## config.mk

```make
export PLATFORM = ihp-sg13g2
export DESIGN_NAME = seq_alu
export DESIGN_NICKNAME = d
export VERILOG_FILES = /design/src/rtl/seq_alu.sv
export SDC_FILE = /design/constraint.sdc
export NUM_CORES = 1
export LEC_CHECK = 0
export BUFFER_PORTS_ARGS = -buffer_cell sg13g2_buf_2
export CORE_MARGIN = 22
export CORE_UTILIZATION = 50
export CTS_CLUSTER_DIAMETER = 80
export DETAILED_ROUTE_END_ITERATION = 7
export PLACE_DENSITY = 0.72
export SYNTH_ARGS = -nofsm -noshare
export SYNTH_HDL_FRONTEND = slang
export SYNTH_SLANG_ARGS = --single-unit
```

## constraint.sdc

```tcl
create_clock -name clk -period 2.6 [get_ports clk]
set_input_delay 0.39 -clock clk [delete_from_list [all_inputs] [get_ports clk]]
set_output_delay 0.39 -clock clk [all_outputs]
set_load 0.01 [all_outputs]
```

## src/rtl/seq_alu.sv

```systemverilog
// Multi-cycle signed ALU with a start/busy/done handshake.
// Add/sub/logic/move/swap finish in one cycle; multiply and divide iterate over WIDTH cycles.
module seq_alu #(
  parameter int WIDTH = 16,
  parameter int OPW   = 4
) (
  input  logic             clk,
  input  logic             rst,
  input  logic             start,
  input  logic [OPW-1:0]   ALUOp,
  input  logic [WIDTH-1:0] Data1,
  input  logic [WIDTH-1:0] Data2,
  output logic             busy,
  output logic             done,
  output logic [WIDTH-1:0] Upper,
  output logic [WIDTH-1:0] Lower,
  output logic [1:0]       Zero
);

  localparam int CNT_W = (WIDTH > 1) ? $clog2(WIDTH) : 1;

  localparam logic [OPW-1:0] OP_ADD  = OPW'(4'b0000);
  localparam logic [OPW-1:0] OP_SUB  = OPW'(4'b0001);
  localparam logic [OPW-1:0] OP_MUL  = OPW'(4'b0100);
  localparam logic [OPW-1:0] OP_DIV  = OPW'(4'b0101);
  localparam logic [OPW-1:0] OP_MOVE = OPW'(4'b0111);
  localparam logic [OPW-1:0] OP_SWAP = OPW'(4'b1000);
  localparam logic [OPW-1:0] OP_AND  = OPW'(4'b1001);
  localparam logic [OPW-1:0] OP_OR   = OPW'(4'b1011);

  localparam logic signed [WIDTH-1:0] MOST_NEG = {1'b1, {(WIDTH-1){1'b0}}};
  localparam logic signed [WIDTH-1:0] MINUS_ONE = '1;

  typedef enum logic [1:0] {
    IDLE   = 2'd0,
    CALC   = 2'd1,
    SIGN   = 2'd2,
    RESULT = 2'd3
  } state_t;

  function automatic logic [WIDTH-1:0] neg_w(input logic [WIDTH-1:0] v);
    return ~v + 1'b1;
  endfunction

  function automatic logic [2*WIDTH-1:0] neg_2w(input logic [2*WIDTH-1:0] v);
    return ~v + 1'b1;
  endfunction

  function automatic logic [WIDTH-1:0] magnitude(input logic [WIDTH-1:0] v);
    return v[WIDTH-1] ? neg_w(v) : v;
  endfunction

  function automatic logic add_ovf(input logic sa, input logic sb, input logic sr);
    return (sa == sb) && (sr != sa);
  endfunction

  function automatic logic sub_ovf(input logic sa, input logic sb, input logic sr);
    return (sa != sb) && (sr != sa);
  endfunction

  state_t state, state_nxt;

  logic [OPW-1:0]          op_q;
  logic signed [WIDTH-1:0] a_q, b_q;
  logic [WIDTH-1:0]        hi, lo;
  logic [CNT_W-1:0]        cnt;

  logic                    multi_op;
  logic                    last_iter;
  logic [WIDTH-1:0]        mag_a, mag_b;

  assign multi_op  = (ALUOp == OP_MUL) || (ALUOp == OP_DIV);
  assign last_iter = (cnt == CNT_W'(WIDTH-1));
  assign mag_a     = magnitude(a_q);
  assign mag_b     = magnitude(b_q);

  // State register
  always_ff @(posedge clk) begin
    if (!rst) state <= IDLE;
    else      state <= state_nxt;
  end

  // Next-state logic; RESULT may accept a new request directly
  always_comb begin
    state_nxt = state;
    unique case (state)
      IDLE: begin
        if (start) state_nxt = multi_op ? CALC : RESULT;
      end
      CALC: begin
        if (last_iter) state_nxt = SIGN;
      end
      SIGN: begin
        state_nxt = RESULT;
      end
      RESULT: begin
        if (start) state_nxt = multi_op ? CALC : RESULT;
        else       state_nxt = IDLE;
      end
      default: state_nxt = IDLE;
    endcase
  end

  // Output logic
  always_comb begin
    busy = (state == CALC) || (state == SIGN);
  end

  // Single-cycle results, computed from the operands present at the accepting edge
  logic signed [WIDTH-1:0] da, db;
  logic signed [WIDTH-1:0] sum_w, diff_w;
  logic [WIDTH-1:0]        fast_hi, fast_lo;
  logic                    fast_exc;

  assign da     = Data1;
  assign db     = Data2;
  assign sum_w  = da + db;
  assign diff_w = da - db;

  always_comb begin
    fast_hi  = '0;
    fast_lo  = '0;
    fast_exc = 1'b0;
    unique case (ALUOp)
      OP_ADD: begin
        fast_lo  = sum_w;
        fast_exc = add_ovf(da[WIDTH-1], db[WIDTH-1], sum_w[WIDTH-1]);
      end
      OP_SUB: begin
        fast_lo  = diff_w;
        fast_exc = sub_ovf(da[WIDTH-1], db[WIDTH-1], diff_w[WIDTH-1]);
      end
      OP_MOVE: fast_lo = Data2;
      OP_SWAP: begin
        fast_lo = Data2;
        fast_hi = Data1;
      end
      OP_AND: fast_lo = Data1 & Data2;
      OP_OR:  fast_lo = Data1 | Data2;
      default: begin
        // Illegal opcode keeps the previous result and only raises the exception flag
        fast_hi  = Upper;
        fast_lo  = Lower;
        fast_exc = 1'b1;
      end
    endcase
  end

  // One iteration step: shift-add multiply or restoring divide on magnitudes
  logic [WIDTH:0] mul_sum;
  logic [WIDTH:0] div_shift;
  logic [WIDTH:0] div_diff;
  logic           div_ge;

  assign mul_sum   = {1'b0, hi} + (lo[0] ? {1'b0, mag_a} : '0);
  assign div_shift = {hi, lo[WIDTH-1]};
  assign div_diff  = div_shift - {1'b0, mag_b};
  assign div_ge    = (div_shift >= {1'b0, mag_b});

  // Sign correction and special cases applied in SIGN
  logic [2*WIDTH-1:0] prod;
  logic [WIDTH-1:0]   fin_hi, fin_lo;
  logic               fin_exc;
  logic               res_neg;

  assign res_neg = a_q[WIDTH-1] ^ b_q[WIDTH-1];

  always_comb begin
    prod    = {hi, lo};
    fin_hi  = '0;
    fin_lo  = '0;
    fin_exc = 1'b0;
    if (op_q == OP_MUL) begin
      if (res_neg) prod = neg_2w(prod);
      fin_hi = prod[2*WIDTH-1:WIDTH];
      fin_lo = prod[WIDTH-1:0];
    end else if (b_q == '0) begin
      fin_hi  = a_q;
      fin_lo  = '1;
      fin_exc = 1'b1;
    end else begin
      // MOST_NEG / -1 falls out naturally as quotient magnitude 2^(W-1), which wraps to A
      fin_lo  = res_neg ? neg_w(lo) : lo;
      fin_hi  = a_q[WIDTH-1] ? neg_w(hi) : hi;
      fin_exc = (a_q == MOST_NEG) && (b_q == MINUS_ONE);
    end
  end

  // Datapath and registered outputs
  always_ff @(posedge clk) begin
    if (!rst) begin
      op_q  <= '0;
      a_q   <= '0;
      b_q   <= '0;
      hi    <= '0;
      lo    <= '0;
      cnt   <= '0;
      done  <= 1'b0;
      Upper <= '0;
      Lower <= '0;
      Zero  <= 2'b00;
    end else begin
      done <= 1'b0;
      unique case (state)
        IDLE, RESULT: begin
          if (start) begin
            op_q <= ALUOp;
            a_q  <= Data1;
            b_q  <= Data2;
            cnt  <= '0;
            if (multi_op) begin
              hi <= '0;
              lo <= (ALUOp == OP_DIV) ? magnitude(Data1) : magnitude(Data2);
            end else begin
              Upper <= fast_hi;
              Lower <= fast_lo;
              Zero  <= {fast_exc, (fast_lo == '0)};
              done  <= 1'b1;
            end
          end
        end
        CALC: begin
          cnt <= cnt + 1'b1;
          if (op_q == OP_MUL) begin
            hi <= mul_sum[WIDTH:1];
            lo <= {mul_sum[0], lo[WIDTH-1:1]};
          end else begin
            hi <= div_ge ? div_diff[WIDTH-1:0] : div_shift[WIDTH-1:0];
            lo <= {lo[WIDTH-2:0], div_ge};
          end
        end
        SIGN: begin
          Upper <= fin_hi;
          Lower <= fin_lo;
          Zero  <= {fin_exc, (fin_lo == '0)};
          done  <= 1'b1;
        end
        default: ;
      endcase
    end
  end

endmodule

```

==> impl_summary.txt <==
----------------------------------------------------
[STA]
  Final setup violation count ... 0
  Pins over their fanout limit ... 1
  Final setup TNS ... 0 ns
  Ratio of final minimum period to clock period ... 0.980
  Max-slew headroom ... 0.679
  Setup Skew ... 0.0137 ns
  Actual slew at the worst max-slew pin ... 0.804 ns
  Setup slack after layout ... 0.0524 ns
  Number of max-slew violations in the final report ... 0
  Top achievable clock speed ... 393 MHz
  Final hold violation count ... 0
  Post-route minimum period ... 2.55 ns
  Worst hold margin ... 0.316 ns

[Outcome]
  Run status ... finished, violations left
  Failing checks ... max-fanout violations

[Synthesis]
  Number of warning messages in the yosys log ... 1
  Part of the Yosys area used for sequential elements ... 0.217
  Leading cell types by total area after synthesis ... sg13g2_dfrbpq_1 (22%), sg13g2_a21oi_1 (8.0%), sg13g2_o21ai_1 (7.3%)
  Count of state elements after synthesis ... 109
  Cell taking the most area after synthesis ... sg13g2_dfrbpq_1
  Synthesized cell area ... 24600 um^2
  Area share of the leading cell type in the synthesized netlist ... 0.217
  Post-synth top flop ... sg13g2_dfrbpq_1
  Instance count of the mapped netlist ... 2055
  Distinct cells, synth ... 43
  Mean instance size in the synthesized netlist ... 12.0 um^2

[Critical path]
  Nature of the critical path startpoint ... register
  Slowest cell delay on critical path ... 0.35 ns
  Most numerous cell on the critical path ... sg13g2_xnor2_1
  Type of element capturing the critical path ... register
  Required time of the critical path ... 2.79 ns
  Critical Path Fanout Max ... 6
  Cell with the largest stage delay on the worst path ... sg13g2_a221oi_1
  Count of cells along the worst register-to-register path ... 14
  Critical path start-end classification ... reg2reg
  CP Data Arrival Time ... 2.74 ns
  CP Cell Sequence ... nor4_2, buf_2, and4_2, nand2_2, nand2_1, xnor2_1, xnor2_1, and3_1, nand3_1, a221oi_1, xnor2_1, mux2_1, o21ai_1, and2_1

[Detailed routing]
  Total DRC errors in the routed layout ... 0
  Post-detailed-routing wire length ... 63700 um
  Drt pass-1 iters ... 5
  Initial detailed-routing violation count ... 1160
  Drt wl/cell ... 27.9 um
  Routed vias/inst ... 6.67
  Total number of vias ... 15200
  Number of nets still failing antenna checks after routing ... 0

[Die]
  Number of tapcells ... 0
  Placeable core region ... 48500 um^2
  Number of rows in the core area ... 58
  Die height ... 266 um
  DIE AREA ... 70600 um^2
  Starting Density ... 0.507
  Chip width ... 266 um
  I/O pin total ... 75

[Final layout]
  Number of diodes added for antenna fixing ... 0
  Count of nets after finishing ... 2321
  Share of post-route cells with drive strength above 1 ... 0.0788
  Number of filler cells placed in the layout ... 2927
  Layout overhead on the synthesized area ... 6.89%
  Core utilization of the finished layout ... 0.542

[Global route]
  Antenna violations before repair ... 0
  Overall fraction of global-route tracks in use ... 0.118
  First-pass GRT wire length ... 96100 um
  Largest net degree at the start of global routing ... 17
  Remaining global-route overflow ... 0
  Number of global-route vias before repair ... 13900

[Clock tree]
  Cts-stage hold buffer count ... 0
  Clock input transition at the sequential cells of the worst setup and hold paths ... 0.03 ns
  CTS buffer count ... 17
  CTS H-tree depth ... 4
  Clk Tree Root Cell ... sg13g2_buf_8
  CTS sink cnt ... 109
  Source-to-sink clock delay at the later pin of the worst-skew pair ... 0.31 ns
  CTS tree ... built
  Maximum buffer depth of the clock tree ... 2

[Hold path]
  Worst hold path class ... reg2reg
  Hold Path Depth ... 2

[Job]
  Max cap viols ... 0

[Power and ir drop]
  Pwr/cell area ... 271 nW/um^2
  Standby leakage power ... 1480 nW
  Worst IR drop on VDD ... 21.6 mV

[Place]
  Post-place setup slack ... -0.114 ns
  Last weighted congestion value of the routability-driven placer ... 0.530
  Number of input and output port buffers inserted ... 74
  Sum of net half-perimeters after detailed placement ... 51600 um

----------------------------------------------------
==> cell usage in the layout (no fill, tap or decap), drive strengths merged <==
cell | netlist | final
nand4 | 22 | 22
nor2b | 30 | 30
xor2 | 45 | 45
a221oi | 61 | 61
or3 | 11 | 11
inv | 64 | 67
o21ai | 199 | 199
a21o | 31 | 31
a21oi | 223 | 223
nor3 | 47 | 47
and2 | 56 | 56
nand2 | 228 | 228
mux2 | 37 | 37
nand3 | 58 | 58
and3 | 13 | 13
or2 | 19 | 19
nand3b | 11 | 11
buf | 281 | 398
or4 | 11 | 11
a22oi | 45 | 45
nor4 | 27 | 27
dfrbpq | 109 | 109
and4 | 6 | 6
nor2 | 245 | 245
nand2b | 55 | 55
tiehi | 1 | 109
xnor2 | 120 | 120
==> kinds of logic (layout without fill, tap and decap cells) <==
| family | after synthesis | count (layout) | synth area share |
|---|---|---|---|
| buf+inv | 345 | 465 | 0.134 |
| compound gates | 559 | 559 | 0.229 |
| flops | 109 | 109 | 0.217 |
| simple gates | 839 | 839 | 0.295 |
| mux | 37 | 37 | 0.0274 |
| other cells | 1 | 109 | 0.000295 |
| xor+xnor | 165 | 165 | 0.0974 |
==> cells in the mapped netlist, drive strengths merged (45+ instances only) <==
| master | instances |
|---|---|
| a21oi | 223 |
| a221oi | 61 |
| a22oi | 45 |
| and2 | 56 |
| buf | 281 |
| dfrbpq | 109 |
| inv | 64 |
| nand2 | 228 |
| nand2b | 55 |
| nand3 | 58 |
| nor2 | 245 |
| nor3 | 47 |
| o21ai | 199 |
| xnor2 | 120 |
| xor2 | 45 |
==> worst max-delay path, delay by kind of cell, from the launching register on <==
family,cells,cell delay [ns]
buffers and inverters,1,0.13
and+or+nand+nor,7,0.98
AOI/OAI and AO/OA,2,0.43
muxes,1,0.14
DFF,1,0.22
xor gates and xnor gates,3,0.50
==> stage by stage <==
step / power (mW) / cell area, um^2 / std cells
floorplan: 4.91 / 25400 / 2163
global placement: 5.46 / 25200 / 2232
detailed placement: 5.51 / 25200 / 2232
CTS: 6.99 / 26000 / 2252
global route: 7.50 / 26300 / 2283
finish: 7.12 / 26300 / 2283
==> routing by layer <==
metal,global-route usage,vias to the layer above,routed length (um)
Metal4,0.00442,22,5580
Metal3,0.177,841,26900
Metal2,0.303,7014,31100
Metal5,0,-,136
Metal1,-,7357,-
==> power breakdown <==
group	internal (mW)	switching [mW]	total [mW]
Clock	0.926	0.533	1.46
Combinational	1.23	1.81	3.04
Sequential	2.49	0.138	2.63
Total	4.64	2.48	7.12
==> what timing repair did <==
action,in CTS,in global routing
resized for setup,0,19
setup buffers,0,32
setup endpoints to repair,0,25
==> layout make-up <==
class,instances,area (um^2),share of cell area
clock buffers,17,749,0.0285
clock inverters,3,16.3,0.000621
inverters,64,374,0.0142
multi-input cells,1600,16000,0.609
flip-flops and latches,109,5350,0.203
tie cells,109,791,0.0301
repair buffers,381,3010,0.114
==> flip-flops by register name, summed over array words and instances (netlist names) <==
register / cells
state: 2
Lower: 16
done: 1
b_q: 16
Upper: 16
Zero: 2
op_q: 4
lo: 16
a_q: 16
hi: 16
cnt: 4
==> final timing paths <==
check	from	endpoint	slack [ns]
setup / recovery	b_q[0]$_SDFFE_PN0P_	hi[5]$_SDFFE_PN0P_	0.05
hold / removal	Upper[10]$_SDFFE_PN0P_	Upper[10]$_SDFFE_PN0P_	0.32
setup reg to reg	b_q[0]$_SDFFE_PN0P_	hi[5]$_SDFFE_PN0P_	0.05
hold reg to reg	Upper[10]$_SDFFE_PN0P_	Upper[10]$_SDFFE_PN0P_	0.32
Note: power is estimated with default switching activity, not from simulation.
